`src/rtl/dma_sched_pkg.sv`:
```
// Shared types for the DMA job scheduler: FSM state encoding and the
// position of the enable bit inside the DMA enable register.
package dma_sched_pkg;

    // Scheduler FSM states: accept a job, program the DMA, run it, then
    // force one cycle of EN low so the DMA re-latches its configuration.
    typedef enum logic [1:0] {
        ST_IDLE  = 2'd0,
        ST_LOAD  = 2'd1,
        ST_RUN   = 2'd2,
        ST_CLEAR = 2'd3
    } state_e;

    // Bit of o_DMAEN that starts the DMA engine; all other bits stay 0.
    localparam int DMA_EN_BIT = 0;

endpackage

```
`src/rtl/dma_job_scheduler_if.sv`:
```
// Bundle of the requester job handshake and the DMA register/interrupt
// signals seen by the scheduler.
//
// Handshake: a requester raises req_valid[i] with req_src/dst/len slice i
// stable and keeps them stable until it sees req_ready[i]. req_ready[i] is a
// registered single-cycle pulse meaning "job i was captured at the previous
// clock edge"; the requester should drop req_valid[i] (or present a new job)
// after seeing it. done[i]/err[i] are single-cycle completion pulses.
interface dma_job_scheduler_if #(
    parameter int NUM_REQ = 4,
    parameter int DATA_W  = 32
);
    logic [NUM_REQ-1:0]        req_valid;
    logic [NUM_REQ-1:0]        req_ready;
    logic [NUM_REQ*DATA_W-1:0] req_src;
    logic [NUM_REQ*DATA_W-1:0] req_dst;
    logic [NUM_REQ*DATA_W-1:0] req_len;
    logic [NUM_REQ-1:0]        done;
    logic [NUM_REQ-1:0]        err;
    logic [DATA_W-1:0]         o_DMAEN;
    logic [DATA_W-1:0]         o_DMASRC;
    logic [DATA_W-1:0]         o_DMADST;
    logic [DATA_W-1:0]         o_DMALEN;
    logic                      i_DMA_INTR;

    // Requesters and the DMA engine side.
    modport master (
        output req_valid, req_src, req_dst, req_len, i_DMA_INTR,
        input  req_ready, done, err, o_DMAEN, o_DMASRC, o_DMADST, o_DMALEN
    );

    // The scheduler.
    modport slave (
        input  req_valid, req_src, req_dst, req_len, i_DMA_INTR,
        output req_ready, done, err, o_DMAEN, o_DMASRC, o_DMADST, o_DMALEN
    );
endinterface

```
`src/rtl/dma_job_scheduler_rr_arbiter.sv`:
```
// Combinational round-robin picker: the first requesting index at or after
// ptr, wrapping past N-1 back to 0.
module rr_arbiter #(
    parameter int N = 4
) (
    input  logic [N-1:0]         req,
    input  logic [$clog2(N)-1:0] ptr,
    output logic [N-1:0]         grant,
    output logic [$clog2(N)-1:0] idx,
    output logic                 any
);
    localparam int IDX_W = $clog2(N);

    // Scan N positions starting at ptr; the first hit wins.
    always_comb begin
        grant = '0;
        idx   = '0;
        any   = 1'b0;
        for (int i = 0; i < N; i++) begin
            if (!any && req[(int'(ptr) + i) % N]) begin
                any                          = 1'b1;
                grant[(int'(ptr) + i) % N]   = 1'b1;
                idx                          = IDX_W'((int'(ptr) + i) % N);
            end
        end
    end
endmodule

```
`src/rtl/dma_job_scheduler.sv`:
```
// Shares one DMA engine between NUM_REQ requesters: accepts one copy job at
// a time round-robin, programs the DMA registers, waits for the DMA
// interrupt (or a watchdog timeout) and reports done/err to the owner.
module dma_job_scheduler
    import dma_sched_pkg::*;
#(
    parameter int NUM_REQ = 4,
    parameter int DATA_W  = 32,
    parameter int TMO_W   = 16
) (
    input  logic                       ACLK,
    input  logic                       ARESETn,
    dma_job_scheduler_if.slave         bus,
    output logic                       busy,
    output logic [$clog2(NUM_REQ)-1:0] grant_id,
    output state_e                     dbg_state
);
    localparam int ID_W = $clog2(NUM_REQ);

    // Captured job; held unchanged from acceptance until the next acceptance.
    typedef struct packed {
        logic [DATA_W-1:0] src;
        logic [DATA_W-1:0] dst;
        logic [DATA_W-1:0] len;
        logic [ID_W-1:0]   id;
    } job_t;

    function automatic logic [NUM_REQ-1:0] id_onehot(input logic [ID_W-1:0] id);
        id_onehot     = '0;
        id_onehot[id] = 1'b1;
    endfunction

    state_e             state_q, state_d;
    job_t               job_q, job_d;
    logic [ID_W-1:0]    rr_ptr_q, rr_ptr_d;
    logic [TMO_W-1:0]   wdog_q, wdog_d, wdog_inc;
    logic               zlen_q, zlen_d;

    logic [NUM_REQ-1:0] ready_q, ready_d;
    logic [NUM_REQ-1:0] done_q, done_d;
    logic [NUM_REQ-1:0] err_q, err_d;
    logic               en_q, en_d;
    logic [DATA_W-1:0]  src_q, src_d;
    logic [DATA_W-1:0]  dst_q, dst_d;
    logic [DATA_W-1:0]  len_q, len_d;
    logic               busy_q, busy_d;
    logic [ID_W-1:0]    gid_q, gid_d;
    logic               drive_regs;

    logic [NUM_REQ-1:0] arb_req;
    logic [NUM_REQ-1:0] arb_grant;
    logic [ID_W-1:0]    arb_idx;
    logic               arb_any;

    // A requester whose ready pulse is showing right now may still have
    // valid high for this edge; masking it prevents accepting the same job
    // twice (matters for zero-length jobs, where we stay in IDLE).
    assign arb_req  = bus.req_valid & ~ready_q;
    assign wdog_inc = wdog_q + 1'b1;

    rr_arbiter #(.N(NUM_REQ)) u_arb (
        .req   (arb_req),
        .ptr   (rr_ptr_q),
        .grant (arb_grant),
        .idx   (arb_idx),
        .any   (arb_any)
    );

    // State register.
    always_ff @(posedge ACLK or negedge ARESETn) begin
        if (!ARESETn) state_q <= ST_IDLE;
        else          state_q <= state_d;
    end

    // Next state, job capture, watchdog and next values of every output.
    always_comb begin
        state_d  = state_q;
        job_d    = job_q;
        rr_ptr_d = rr_ptr_q;
        wdog_d   = '0;
        zlen_d   = 1'b0;
        ready_d  = '0;
        done_d   = '0;
        err_d    = '0;

        // Zero-length job accepted last edge: report it now, DMA untouched.
        if (zlen_q) done_d = id_onehot(job_q.id);

        unique case (state_q)
            ST_IDLE: begin
                if (arb_any) begin
                    ready_d   = arb_grant;
                    job_d.src = bus.req_src[arb_idx*DATA_W +: DATA_W];
                    job_d.dst = bus.req_dst[arb_idx*DATA_W +: DATA_W];
                    job_d.len = bus.req_len[arb_idx*DATA_W +: DATA_W];
                    job_d.id  = arb_idx;
                    rr_ptr_d  = (arb_idx == ID_W'(NUM_REQ - 1)) ? '0 : arb_idx + 1'b1;
                    if (job_d.len == '0) zlen_d  = 1'b1;
                    else                 state_d = ST_LOAD;
                end
            end
            ST_LOAD: state_d = ST_RUN;
            ST_RUN: begin
                // wdog counts RUN cycles; it times out on the cycle it reaches
                // all-ones. The interrupt takes priority on that same cycle.
                wdog_d = wdog_inc;
                if (bus.i_DMA_INTR) begin
                    done_d  = id_onehot(job_q.id);
                    state_d = ST_CLEAR;
                end else if (wdog_inc == '1) begin
                    err_d   = id_onehot(job_q.id);
                    state_d = ST_CLEAR;
                end
            end
            ST_CLEAR: state_d = ST_IDLE;
            default:  state_d = ST_IDLE;
        endcase

        // Outputs are registered images of the state being entered.
        drive_regs = (state_d == ST_LOAD) || (state_d == ST_RUN);
        en_d       = (state_d == ST_RUN);
        src_d      = drive_regs ? job_d.src : '0;
        dst_d      = drive_regs ? job_d.dst : '0;
        len_d      = drive_regs ? job_d.len : '0;
        busy_d     = (state_d != ST_IDLE);
        gid_d      = busy_d ? job_d.id : '0;
    end

    // Job, pointer, watchdog and registered outputs.
    always_ff @(posedge ACLK or negedge ARESETn) begin
        if (!ARESETn) begin
            job_q    <= '0;
            rr_ptr_q <= '0;
            wdog_q   <= '0;
            zlen_q   <= 1'b0;
            ready_q  <= '0;
            done_q   <= '0;
            err_q    <= '0;
            en_q     <= 1'b0;
            src_q    <= '0;
            dst_q    <= '0;
            len_q    <= '0;
            busy_q   <= 1'b0;
            gid_q    <= '0;
        end else begin
            job_q    <= job_d;
            rr_ptr_q <= rr_ptr_d;
            wdog_q   <= wdog_d;
            zlen_q   <= zlen_d;
            ready_q  <= ready_d;
            done_q   <= done_d;
            err_q    <= err_d;
            en_q     <= en_d;
            src_q    <= src_d;
            dst_q    <= dst_d;
            len_q    <= len_d;
            busy_q   <= busy_d;
            gid_q    <= gid_d;
        end
    end

    assign bus.req_ready = ready_q;
    assign bus.done      = done_q;
    assign bus.err       = err_q;
    assign bus.o_DMAEN   = DATA_W'(en_q) << DMA_EN_BIT;
    assign bus.o_DMASRC  = src_q;
    assign bus.o_DMADST  = dst_q;
    assign bus.o_DMALEN  = len_q;
    assign busy          = busy_q;
    assign grant_id      = gid_q;
    assign dbg_state     = state_q;
endmodule

```
`src/flat_wrapper.sv`:
```
// flat-port wrapper written by rule: the top's interface ports become plain ports
module dma_job_scheduler_flat import dma_sched_pkg::*;
#(
    parameter int NUM_REQ = 4,
    parameter int DATA_W  = 32,
    parameter int TMO_W   = 16
)
  (ACLK, ARESETn, busy, grant_id, dbg_state, bus_req_valid, bus_req_src, bus_req_dst, bus_req_len, bus_i_DMA_INTR, bus_req_ready, bus_done, bus_err, bus_o_DMAEN, bus_o_DMASRC, bus_o_DMADST, bus_o_DMALEN);
  dma_job_scheduler_if #(.NUM_REQ(NUM_REQ), .DATA_W(DATA_W)) bus_i ();
  input  logic ACLK;
  input  logic ARESETn;
  output logic busy;
  output logic [$clog2(NUM_REQ)-1:0] grant_id;
  output state_e dbg_state;
  input wire logic [$bits(bus_i.req_valid)-1:0] bus_req_valid;
  input wire logic [$bits(bus_i.req_src)-1:0] bus_req_src;
  input wire logic [$bits(bus_i.req_dst)-1:0] bus_req_dst;
  input wire logic [$bits(bus_i.req_len)-1:0] bus_req_len;
  input wire logic [$bits(bus_i.i_DMA_INTR)-1:0] bus_i_DMA_INTR;
  output wire logic [$bits(bus_i.req_ready)-1:0] bus_req_ready;
  output wire logic [$bits(bus_i.done)-1:0] bus_done;
  output wire logic [$bits(bus_i.err)-1:0] bus_err;
  output wire logic [$bits(bus_i.o_DMAEN)-1:0] bus_o_DMAEN;
  output wire logic [$bits(bus_i.o_DMASRC)-1:0] bus_o_DMASRC;
  output wire logic [$bits(bus_i.o_DMADST)-1:0] bus_o_DMADST;
  output wire logic [$bits(bus_i.o_DMALEN)-1:0] bus_o_DMALEN;
  assign bus_i.req_valid = bus_req_valid;
  assign bus_i.req_src = bus_req_src;
  assign bus_i.req_dst = bus_req_dst;
  assign bus_i.req_len = bus_req_len;
  assign bus_i.i_DMA_INTR = bus_i_DMA_INTR;
  assign bus_req_ready = bus_i.req_ready;
  assign bus_done = bus_i.done;
  assign bus_err = bus_i.err;
  assign bus_o_DMAEN = bus_i.o_DMAEN;
  assign bus_o_DMASRC = bus_i.o_DMASRC;
  assign bus_o_DMADST = bus_i.o_DMADST;
  assign bus_o_DMALEN = bus_i.o_DMALEN;
  dma_job_scheduler #(.NUM_REQ(NUM_REQ), .DATA_W(DATA_W), .TMO_W(TMO_W)) u_core (.ACLK(ACLK), .ARESETn(ARESETn), .bus(bus_i), .busy(busy), .grant_id(grant_id), .dbg_state(dbg_state));
endmodule
```
`config.mk`:
```
export PLATFORM = ihp-sg13g2
export DESIGN_NAME = dma_job_scheduler_flat
export DESIGN_NICKNAME = d
export VERILOG_FILES = /design/src/rtl/dma_sched_pkg.sv /design/src/rtl/dma_job_scheduler_if.sv /design/src/rtl/dma_job_scheduler_rr_arbiter.sv /design/src/rtl/dma_job_scheduler.sv /design/src/flat_wrapper.sv
export SDC_FILE = /design/constraint.sdc
export NUM_CORES = 1
export LEC_CHECK = 0
export ABC_AREA = 1
export BUFFER_PORTS_ARGS = -buffer_cell sg13g2_buf_2
export CAP_MARGIN = 40
export CORE_AREA = 22 22 236 239
export DETAILED_ROUTE_END_ITERATION = 8
export DIE_AREA = 0 0 258 261
export GPL_TIMING_DRIVEN = 0
export PLACE_DENSITY = 0.81
export RECOVER_POWER = 100
export SYNTH_ARGS = -nofsm -noshare
export SYNTH_HDL_FRONTEND = slang
export SYNTH_SLANG_ARGS = --single-unit
```
`constraint.sdc`:
```
create_clock -name ACLK -period 3.2 [get_ports ACLK]
set_input_delay 0.96 -clock ACLK [delete_from_list [all_inputs] [get_ports ACLK]]
set_output_delay 0.96 -clock ACLK [all_outputs]
set_load 0.02 [all_outputs]
```
* Word-level counts from Yosys, hierarchy flattened
Cells that the tools add are included.
Storage, ports and cells: register bits after elaboration 231, latch bits 0, memory bits (writable) 0, ROM bits 0, bits of input ports 391, output and inout port bits 145, logic and storage cells 126, memories 0
Operators by class: add/sub/neg operators 5, $mul 0, divide/modulo/power cells 0, order comparisons 10, eq/ne operators 7, shift operators 3, muxes and demuxes 57, bitwise gates (word level) 8, reductions and logical operators 19
Operator list (number):
- $shiftx A128 B8 Y32 | 3
- $mux W98 | 2
- $mux W32 | 3
- $mux W4 | 12
- $logic_not A32 Y1 | 1
- $mux W2 | 10
- $mux W1 | 19
- $add A16 B1 Y16 const B | 1
- $eq A16 B16 Y1 const B | 1
- $mux W16 | 1
- $lt A3 B4 Y1 const B | 3
- $or A4 B4 Y4 | 3
- $demux W1 S2 | 5
- $ge A3 B1 Y1 const B | 3
- $bmux W1 S2 | 4
- $eq A2 B2 Y1 const B | 4
- $logic_and A1 B1 Y1 | 8
- $pmux W2 S4 | 1
- $lt A2 B3 Y1 const B | 2
- $reduce_or A2 Y1 | 3
- $add A2 B1 Y2 const B | 2
- $add A2 B2 Y2 const B | 2
- $and A4 B4 Y4 | 1
- $eq A2 B1 Y1 const B | 2
- 8 further kinds | 13

* Logic depth before layout (Yosys ltp)
Gate-level depths: netlist (run 1).
depth in word-level cells 22, gate-level depth with buffers 26

* Cells and area by module
A second synthesis (run 1) with hierarchy kept.
Unflattened totals: cell total of the unflattened synthesis 1569, area total of the unflattened synthesis 23162.6 µm²
Modules (own cells, without submodules):
- dma_job_scheduler | times used 1, cells an instance 1479, area each 22280.8 µm²
- rr_arbiter | times used 1, cells an instance 90, area each 881.8 µm²

* Least setup slack after synthesis (run 1)
OpenSTA, ideal clock, no wires.
path kind input to register, start input port bus_req_valid[1], end register u_core.dst_q[22] (netlist: u_core.bus.o_DMADST[22]), setup time 0.118 ns, arrival time 2.575 ns, required time 3.082 ns, setup slack 0.507 ns, stages 25, buffers on the path 7, cells stage by stage nand2_1 -> nand2_1 -> nand2_1 -> nand2_1 -> nand2_1 -> nand2_2 -> nand3_1 -> buf_4 -> nand2_2 -> buf_8 -> buf_16 -> buf_16 -> nand2_1 -> nand3_1 -> nand2_1 -> nand2_1 -> nor2_2 -> nand2_1 -> nor2_2 -> nand2_2 -> a22oi_1 -> buf_8 -> buf_16 -> buf_16 -> nor2b_2
Between the ends: word-level cells in the longest chain between the ends 21
Ends and longest elaborated chain:
- from (decl) | RTL line flat_wrapper.sv:15 | input wire logic [$bits(bus_i.req_valid)-1:0] bus_req_valid;
- $and A4 B4 Y4 * | RTL line dma_job_scheduler.sv:58 | assign arb_req = bus.req_valid & ~ready_q;
- $bmux W1 S2 | RTL line dma_job_scheduler_rr_arbiter.sv:20 | if (!any && req[(int'(ptr) + i) % N]) begin
- $mux W1 (implied by the code) | RTL line dma_job_scheduler_rr_arbiter.sv:20
- $mux W1 | RTL line dma_job_scheduler_rr_arbiter.sv:20
- $logic_not A1 Y1 | RTL line dma_job_scheduler_rr_arbiter.sv:20
- $logic_and A1 B1 Y1 | RTL line dma_job_scheduler_rr_arbiter.sv:20
- $mux W1 | RTL line dma_job_scheduler_rr_arbiter.sv:20
- $logic_not A1 Y1 | RTL line dma_job_scheduler_rr_arbiter.sv:20
- [6 not listed]
- $logic_not A32 Y1 | RTL line dma_job_scheduler.sv:98 | if (job_d.len == '0) zlen_d = 1'b1;
- $mux W2 | RTL line dma_job_scheduler.sv:98
- $mux W2 | RTL line dma_job_scheduler.sv:91 | if (arb_any) begin
- $pmux W2 S4 | RTL line dma_job_scheduler.sv:89 | unique case (state_q)
- $eq A2 B1 Y1 or $eq A2 B2 Y1 (tied branches) | RTL line dma_job_scheduler.sv:120 | drive_regs = (state_d == ST_LOAD) || (state_d == ST_RUN);
- $logic_or A1 B1 Y1 | RTL line dma_job_scheduler.sv:120
- $mux W32 * | RTL line dma_job_scheduler.sv:123 | dst_d = drive_regs ? job_d.dst : '0;
- net u_core.dst_d[22] | RTL line dma_job_scheduler.sv:44 | logic [DATA_W-1:0] dst_q, dst_d;
- to (signal assigned) | RTL line dma_job_scheduler.sv:155 | dst_q <= dst_d;
- to (decl) | RTL line dma_job_scheduler.sv:44
The timed path passes the listed nets; every way through them passes the cells marked *. The select of a mux whose other input is x is not followed. A chain may end at the register's enable or synchronous reset.

* Worst setup path after layout (run 1)
start input port bus_req_valid[1], end register u_core.ready_q[0] (netlist: u_core.bus.req_ready[0])
Between the ends: word-level cells in the longest chain between the ends 15
Ends and longest elaborated chain:
- $and A4 B4 Y4 * | RTL line dma_job_scheduler.sv:58
- $bmux W1 S2 | RTL line dma_job_scheduler_rr_arbiter.sv:20
- $mux W1 (implied by the code) | RTL line dma_job_scheduler_rr_arbiter.sv:20
- $mux W1 | RTL line dma_job_scheduler_rr_arbiter.sv:20
- $logic_not A1 Y1 | RTL line dma_job_scheduler_rr_arbiter.sv:20
- $logic_and A1 B1 Y1 | RTL line dma_job_scheduler_rr_arbiter.sv:20
- $mux W1 | RTL line dma_job_scheduler_rr_arbiter.sv:20
- $logic_not A1 Y1 | RTL line dma_job_scheduler_rr_arbiter.sv:20
- $logic_and A1 B1 Y1 | RTL line dma_job_scheduler_rr_arbiter.sv:20
- $mux W1 | RTL line dma_job_scheduler_rr_arbiter.sv:20
- $logic_not A1 Y1 | RTL line dma_job_scheduler_rr_arbiter.sv:20
- $logic_and A1 B1 Y1 | RTL line dma_job_scheduler_rr_arbiter.sv:20
- $mux W4 or $mux W1 (tied branches) | RTL line dma_job_scheduler_rr_arbiter.sv:20
- $mux W4 * | RTL line dma_job_scheduler.sv:91
- $mux W4 * | RTL line dma_job_scheduler.sv:89
- net u_core.ready_d[0] | RTL line dma_job_scheduler.sv:39 | logic [NUM_REQ-1:0] ready_q, ready_d;
- to (signal assigned) | RTL line dma_job_scheduler.sv:150 | ready_q <= ready_d;
- to (decl) | RTL line dma_job_scheduler.sv:39
Marks and branches as above.

==> results of run 1 <==
==> worst min-delay path, cell delays in order, from the launching register on <==
cell      delay [ps]
dfrbpq_1         170
nor2_1            60
a21oi_1           40
==> flip-flops by register name (all words and copies together) (netlist names) <==
register / flops
u_core.bus.done: 4
u_core.bus.err: 4
u_core.bus.o_DMADST: 32
u_core.bus.o_DMALEN: 32
u_core.bus.o_DMASRC: 32
u_core.bus.req_ready: 4
u_core.busy: 1
u_core.dbg_state: 2
u_core.en_q: 1
u_core.grant_id: 2
u_core.job_q: 98
u_core.rr_ptr_q: 2
u_core.wdog_q: 16
u_core.zlen_q: 1
==> logic make-up after synthesis <==
logic type / Yosys count / share of synthesized area
xor gates and xnor gates: 2 / 0.001283
DFF: 231 / 0.5003
other: 1 / 0.0003208
AOI/OAI and AO/OA: 178 / 0.07178
and+or+nand+nor: 768 / 0.2938
buffers and inverters: 172 / 0.08117
muxes: 64 / 0.05134
==> worst min-delay path by stage <==
stage | from | end | slack (ps) | cells past startpoint
after global placement | u_core.wdog_q[0] | u_core.wdog_q[0] | 270 | 1
after CTS | u_core.wdog_q[0] | u_core.wdog_q[0] | 300 | 1
final | u_core.job_q[21] | u_core.job_q[21] | 300 | 2
after floorplan | u_core.wdog_q[0] | u_core.wdog_q[0] | 260 | 1
after detailed placement | u_core.wdog_q[0] | u_core.wdog_q[0] | 290 | 1
after global routing | u_core.wdog_q[0] | u_core.wdog_q[0] | 310 | 1
==> timing repair <==
action | in CTS | in global routing
pin swaps | 6 | 18
endpoints found under the setup margin | 163 | 101
hold endpoints to repair | 0 | 0
setup buffers | 6 | 39
resized for setup | 53 | 47
==> cell type report <==
type / count / area (sq um)
repair buffers: 683 / 6098
flip-flops and latches: 231 / 11320
clock inverters: 1 / 5.443
inverters: 36 / 210.5
clock buffers: 41 / 1664
plain buffers: 136 / 1649
tie cells: 31 / 225.0
multi-input cells: 1012 / 9540
fillers: 2274 / 15310
==> cell usage in the layout, fill, tap and decap left out <==
cell | netlist | layout
a21o_1 | 1 | 1
a21oi_1 | 40 | 40
a22oi_1 | 3 | 3
and2_1 | 2 | 2
buf_1 | 98 | 357
buf_16 | 8 | 47
buf_2 | 5 | 408
buf_4 | 9 | 16
buf_8 | 16 | 32
dfrbpq_1 | 231 | 231
inv_1 | 33 | 33
inv_2 | 1 | 2
inv_4 | 2 | 2
mux2_1 | 64 | 64
nand2_1 | 165 | 142
nand2_2 | 11 | 34
nand2b_1 | 128 | 128
nand3_1 | 198 | 198
nand4_1 | 3 | 3
nor2_1 | 123 | 121
nor2_2 | 11 | 13
nor2b_1 | 59 | 60
nor2b_2 | 41 | 40
nor3_1 | 25 | 26
o21ai_1 | 134 | 134
or2_1 | 1 | 1
tielo | 1 | 31
xnor2_1 | 2 | 2
==> stage by stage <==
step / std cells / utilization / hold WS [ps]
detailed placement: 2084 / 0.6167 / 291.2
finish: 2171 / 0.6673 / 302.7
floorplan: 1446 / - / 258.8
global route: 2171 / 0.6673 / 311.3
global placement: 1950 / 0.5956 / 274.4
CTS: 2132 / 0.6587 / 296.5
==> layer usage <==
layer	GRT usage	wire length (microns)
Metal3	0.2262	33470
Metal2	0.3387	37130
Metal4	0.009060	4571
Metal5	0	28
==> results.yml, run 1 <==
critical_path:
  worstReg2RegStart: "u_core.rr_ptr_q[0]"
  crit_cells: 35
  critPathMaxFanout: 3
  setup.worst_path.start: "bus_req_valid[1]"
  path_buf_inv: 25
  start_kind: "input port"
  critPathSlowestCell: "nor3_1"
  max_stage_delay_ps: 110
  cp-end-kind: "flop"
  crit_end: "u_core.bus.req_ready[0]"
  crit_path_frequent_cell: "buf_1"
  crit_family: "buffers and inverters"
  cp.arrival_ps: 3440
  worstSetupPathType: "input port to flop"
  r2r_end: "u_core.bus.req_ready[0]"
  rrSetupSlack_ps: 90
  required_ps: 3380
  ff2ff_path_depth: 35
cts:
  root_buffer: "buf_8"
  clock_path_buffers: 3
  clkTransAtPathRegs_ps: 30
  cts_tree: "built"
  hold_buffers: 0
  insertion_delay_ps: 290
  clock_sinks: 231
  cts_buffers: 38
  htreeDepth: 3
floorplanning:
  io_pins: 536
  rows: 57
  core_region_area_sq_mm: 0.04602
  die_w_microns: 258
  dieArea_sq_mm: 0.06734
  start_util: 0.4915
  tap_cells: 0
  die_h_microns: 261
detailed_routing:
  wire_per_inst_microns: 34.64
  dr.pass1.iters: 5
  postRouteAntennaNets: 0
  num_vias: 13140
  routed_wl_microns: 75200
  drc: 0
  vias_per_cell: 6.051
  drt_iter0_drc: 850
synthesis:
  yosys-top-cells-area: "dfrbpq_1, nand3_1, o21ai_1, nand2_1, mux2_1"
  yosys-top-cells-count: "dfrbpq_1, nand3_1, nand2_1"
  syn_area_sq_mm: 0.02262
  seq_area_frac_synth: 0.5003
  yosysMostFrequentCell: "dfrbpq_1"
  synth-seq-cells: 231
  synth_cell_types: 29
  ys.flop_type: "dfrbpq_1"
  yosysTopAreaCellShare: 0.5003
  avgSynthCellArea_sq_um: 15.97
  synth_largest_area_cell: "dfrbpq_1"
  netlist_instances: 1416
  ys_warn_count: 1
global_route:
  grt_use_total: 0.1405
  grt_max_degree: 9
  grt_pass1_vias: 12880
  grt_pass1_wl_microns: 104400
  grt_antenna_before_repair: 0
  overflow: 0
layout:
  final_nets: 2560
  layout-drive-gt1-share: 0.2736
  antenna_cells: 0
  final_area_sq_mm: 0.03071
  areaGrowthSynthToFinish_pct: 35.76
placement:
  dp_slack_ps: -1409
  place_area_sq_mm: 0.02838
  io_buffers: 504
  dp_hpwl_microns: 62270
  gp_congestion: 0.6415
timing:
  min_period_over_period: 1.018
  finalHoldViolCount: 0
  worst_slew_pin_slew_ps: 315.3
  setup_viol: 3
  fin_skew_ps: 11.06
  setup_ws_ps: -59.13
  timing.final.crit_period_ps: 3259
  fmax_mhz: 306.8
  setup_tns_ps: -128.9
  drv_slew: 0
  drv_fanout: 0
  maxSlewHeadroom: 0.8742
worst_hold_path:
  min_path_type: "flop to flop"
outcome:
  outcome: "finished, violations left"
  violations: "negative setup slack"
run:
  max_cap_viol_count: 0
Power of run 1 is left out: the tool's default activity adds up to more than one toggle a clock period on the data nets, which glitch-free logic cannot reach.
==> inputs of run 2 (changes only) <==
--- a/config.mk
+++ b/config.mk
@@ -14,6 +14,7 @@
 export GPL_TIMING_DRIVEN = 0
 export PLACE_DENSITY = 0.81
 export RECOVER_POWER = 100
+export SETUP_SLACK_MARGIN = 0.02
 export SYNTH_ARGS = -nofsm -noshare
 export SYNTH_HDL_FRONTEND = slang
 export SYNTH_SLANG_ARGS = --single-unit
==> run 2 against run 1 <==
Compared with the run above:
- the run still ends with negative setup slack unresolved
- via count increased by 0.14%
- first-iteration DRC count decreased by 7.3%
- sequential cell count unchanged
- global-route usage about the same
- hold slack got worse by 2.0 ps
- routed wire length is essentially flat
- core utilization is 0.051 points lower
- final cell count barely moved
- setup slack about the same
- critical path depth stayed put
- clock skew hardly changed
- critical path type unchanged
- die area did not move
==> results.yml, run 2 (synthesis results as in run 1) <==
outcome:
  outcome: "finished, violations left"
  violations: "negative setup slack"
timing:
  setup_viol: 3
  setup_ws_ps: -58.65
  finalHoldViolCount: 0
  fin_skew_ps: 10.95
  drv_fanout: 0
  rsz0062_at_grt: "true"
  maxSlewHeadroom: 0.8736
  fmax_mhz: 306.9
  worst_slew_pin_slew_ps: 316.9
  timing.final.crit_period_ps: 3259
  min_period_over_period: 1.018
  drv_slew: 0
detailed_routing:
  wire_per_inst_microns: 34.65
  num_vias: 13160
  routed_wl_microns: 75200
  vias_per_cell: 6.063
  drt_iter0_drc: 788
  drc: 0
  dr.pass1.iters: 5
  postRouteAntennaNets: 0
cts:
  cts_buffers: 38
  clock_sinks: 231
  hold_buffers: 0
  root_buffer: "buf_8"
  htreeDepth: 3
  cts_tree: "built"
  clkTransAtPathRegs_ps: 30
  insertion_delay_ps: 290
  clock_path_buffers: 3
worst_hold_path:
  min_path_type: "flop to flop"
floorplanning:
  io_pins: 536
  core_region_area_sq_mm: 0.04602
  dieArea_sq_mm: 0.06734
  tap_cells: 0
  start_util: 0.4915
  rows: 57
  die_w_microns: 258
  die_h_microns: 261
global_route:
  overflow: 0
  grt_pass1_vias: 12890
  grt_antenna_before_repair: 0
  grt_pass1_wl_microns: 104500
  grt_max_degree: 9
  grt_use_total: 0.1406
critical_path:
  max_stage_delay_ps: 120
  required_ps: 3380
  start_kind: "input port"
  worstSetupPathType: "input port to flop"
  critPathSlowestCell: "nor3_1"
  cp.arrival_ps: 3440
  crit_path_frequent_cell: "buf_1"
  critPathMaxFanout: 3
  cp-end-kind: "flop"
layout:
  final_common_cell: "buf_2"
  final_area_sq_mm: 0.03069
  multi_input_area_sq_mm: 0.009544
  final_nets: 2559
  fill_cells: 2272
  stdcell_count: 2170
  largest_reg_flops: 98
  layout_common_cells: "buf_2, buf_1, dfrbpq_1, nand3_1, nand2_1"
  layout-drive-gt1-share: 0.2733
  areaGrowthSynthToFinish_pct: 35.65
  ff_latch_area_sq_mm: 0.01132
  antenna_cells: 0
  top_register: "u_core.job_q"
placement:
  place_inst: 2084
  dp_hpwl_microns: 62270
  gp_congestion: 0.6415
  place_area_sq_mm: 0.02838
  io_buffers: 504
run:
  max_cap_viol_count: 0
==> run 2: final timing paths <==
check	from	to	slack [ps]	depth (start not counted)
max	bus_req_valid[1]	u_core.bus.req_ready[0]	-60	35
min	u_core.wdog_q[0]	u_core.wdog_q[0]	300	1
max reg2reg	u_core.rr_ptr_q[0]	u_core.bus.req_ready[0]	90	35
min reg2reg	u_core.wdog_q[0]	u_core.wdog_q[0]	300	1
max in group asynchronous	ARESETn	u_core.bus.o_DMASRC[13]	1220	5
min in group asynchronous	ARESETn	u_core.bus.o_DMADST[16]	1300	3
==> run 2: layout make-up <==
class | count | area share
repair buffers | 682 | 0.1979
plain buffers | 136 | 0.05369
tie cells | 31 | 0.007332
flip-flops and latches | 231 | 0.3688
clock buffers | 41 | 0.05422
multi-input cells | 1012 | 0.3110
inverters | 36 | 0.006859
clock inverters | 1 | 0.0001774
==> run 2: repair_timing <==
item / 4_1_cts / 5_1_grt
pin swaps: 6 / 18
setup endpoints to repair: 165 / 107
setup buffers: 6 / 38
gates resized for setup: 57 / 41
==> run 2: worst max-delay path: cells and delay by family <==
kind	cells	cell delay, ps
buffers and inverters	25	1780
and+or+nand+nor	9	620
AOI/OAI and AO/OA	1	80
==> run 2: stage by stage <==
stage	util	hold WS [ps]	TNS [ps]	setup slack (ps)
2_1_floorplan	-	258.8	0	507.4
3_3_place_gp	0.5956	274.4	-147560	-724.4
3_5_place_dp	0.6167	291.2	-137480	-1409
4_1_cts	0.6591	296.5	0	20.74
5_1_grt	0.6667	311.3	-601.9	-210.2
6_report	0.6667	300.7	-101.1	-58.65
==> run 2: layer usage <==
metal	GRT usage	routed length, microns	vias up
Metal3	0.2262	33620	617
Metal1	-	-	6314
Metal5	0	35	-
Metal2	0.3391	37130	6215
Metal4	0.009060	4416	10
Power of run 2 is left out for the same reason.
==> inputs of run 3 (changes only) <==
--- a/config.mk
+++ b/config.mk
@@ -15,6 +15,7 @@
 export PLACE_DENSITY = 0.81
 export RECOVER_POWER = 100
 export SETUP_SLACK_MARGIN = 0.02
+export SKIP_CTS_REPAIR_TIMING = 1
 export SYNTH_ARGS = -nofsm -noshare
 export SYNTH_HDL_FRONTEND = slang
 export SYNTH_SLANG_ARGS = --single-unit
==> run 3 against run 2 <==
Compared with the run above:
- the run now ends clean
- maximum frequency increased by 6.1%
- clock skew decreased by 1.2 ps
- setup slack improved by 190 ps
- global-route usage fell by 0.083 points
- final area down 0.27%
- register-to-register slack improved by 170 ps
- final cell count decreased by 0.74%
- die area stayed put
- count of clock-buffer cells in the layout unchanged
- core utilization down 0.18 points
- critical endpoint is now u_core.bus.o_DMASRC[28]
- largest cell class unchanged
==> results.yml, run 3 (synthesis results as in run 1) <==
detailed_routing:
  routed_wl_microns: 74490
  route.metal4.wl_microns: 4607
  num_vias: 12960
  vias_per_cell: 6.015
  dr.pass1.iters: 4
  drc: 0
  metal2Wirelength_microns: 36640
  postRouteAntennaNets: 0
  drt_iter0_drc: 810
  wire_per_inst_microns: 34.58
  wl_metal3_microns: 33220
timing:
  drv_slew: 0
  setup_ws_ps: 128.3
  drv_fanout: 0
  setup_tns_ps: 0
  fin_skew_ps: 9.705
  timing.final.crit_period_ps: 3072
  worst_slew_pin_slew_ps: 316.9
  maxSlewHeadroom: 0.8736
  min_period_over_period: 0.9599
  finalHoldViolCount: 0
  setup_viol: 0
  fmax_mhz: 325.6
layout:
  layout_common_cells: "buf_2, buf_1, dfrbpq_1, nand3_1, nand2_1"
  antenna_cells: 0
  fill_cells: 2289
  largest_reg_flops: 98
  final_nets: 2543
  areaGrowthSynthToFinish_pct: 35.29
  final_common_cell: "buf_2"
  top_register: "u_core.job_q"
  layout-drive-gt1-share: 0.2809
  stdcell_count: 2154
placement:
  gp_congestion: 0.6415
  place_inst: 2084
  io_buffers: 504
  dp_slack_ps: -1409
  dp_hpwl_microns: 62270
cts:
  cts_buffers: 38
  clkTransAtPathRegs_ps: 30
  cts_tree: "built"
  root_buffer: "buf_8"
  clock_path_buffers: 3
  insertion_delay_ps: 290
  htreeDepth: 3
  clock_sinks: 231
critical_path:
  crit_family: "simple AND/OR/NAND/NOR gates"
  critPathSlowestCell: "a22oi_1"
  cp.arrival_ps: 3240
  required_ps: 3370
  max_stage_delay_ps: 140
  crit_path_frequent_cell: "buf_16"
  critPathMaxFanout: 8
  cp-end-kind: "flop"
  path_buf_inv: 12
  worstSetupPathType: "input port to flop"
  start_kind: "input port"
global_route:
  grt_antenna_before_repair: 0
  grt_use_total: 0.1398
  grt_pass1_vias: 12830
  grt_pass1_wl_microns: 103900
  overflow: 0
  grt_max_degree: 9
worst_hold_path:
  min_path_type: "flop to flop"
floorplanning:
  io_pins: 536
  rows: 57
  tap_cells: 0
  die_w_microns: 258
  start_util: 0.4915
  dieArea_sq_mm: 0.06734
  die_h_microns: 261
  core_region_area_sq_mm: 0.04602
run:
  max_cap_viol_count: 0
outcome:
  outcome: "complete, no violations"
==> run 3: changes by cell type in the layout (fill, tap and decap cells not counted), sizes merged <==
cell / previous run / this run
buf: 859 / 843
==> run 3: path summary, 6_finish.rpt <==
check,startpoint,endpoint,cells after the start,slack (ps)
hold / removal,u_core.wdog_q[0],u_core.wdog_q[0],1,290
setup / recovery,bus_req_valid[2],u_core.bus.o_DMASRC[28],29,130
max in group asynchronous,ARESETn,u_core.bus.o_DMASRC[13],5,1230
setup reg to reg,u_core.rr_ptr_q[0],u_core.bus.o_DMASRC[28],30,260
hold reg to reg,u_core.wdog_q[0],u_core.wdog_q[0],1,290
min in group asynchronous,ARESETn,u_core.bus.o_DMADST[16],3,1280
==> run 3: final cells by class <==
cell class | instances | area (sq um) | area share
plain buffers | 135 | 1637 | 0.05348
clock buffers | 41 | 1664 | 0.05437
multi-input cells | 1012 | 9569 | 0.3127
repair buffers | 667 | 5977 | 0.1953
flip-flops and latches | 231 | 11320 | 0.3698
inverters | 36 | 210.5 | 0.006877
clock inverters | 1 | 5.443 | 0.0001779
tie cells | 31 | 225.0 | 0.007352
==> run 3: through the flow <==
stage | util | area (sq um) | hold WS [ps]
2_1_floorplan | - | 22840 | 258.8
3_3_place_gp | 0.5956 | 27410 | 274.4
3_5_place_dp | 0.6167 | 28380 | 291.2
4_1_cts | 0.6530 | 30050 | 296.5
5_1_grt | 0.6650 | 30600 | 311.3
6_report | 0.6650 | 30600 | 293.9
==> run 3: per-layer routing <==
layer,vias to the layer above,track usage,part of all wire
Metal5,-,0,0.00017
Metal4,5,0.009445,0.062
Metal3,569,0.2254,0.45
Metal2,6115,0.3360,0.49
Metal1,6267,-,-
Power of run 3 is left out for the same reason.
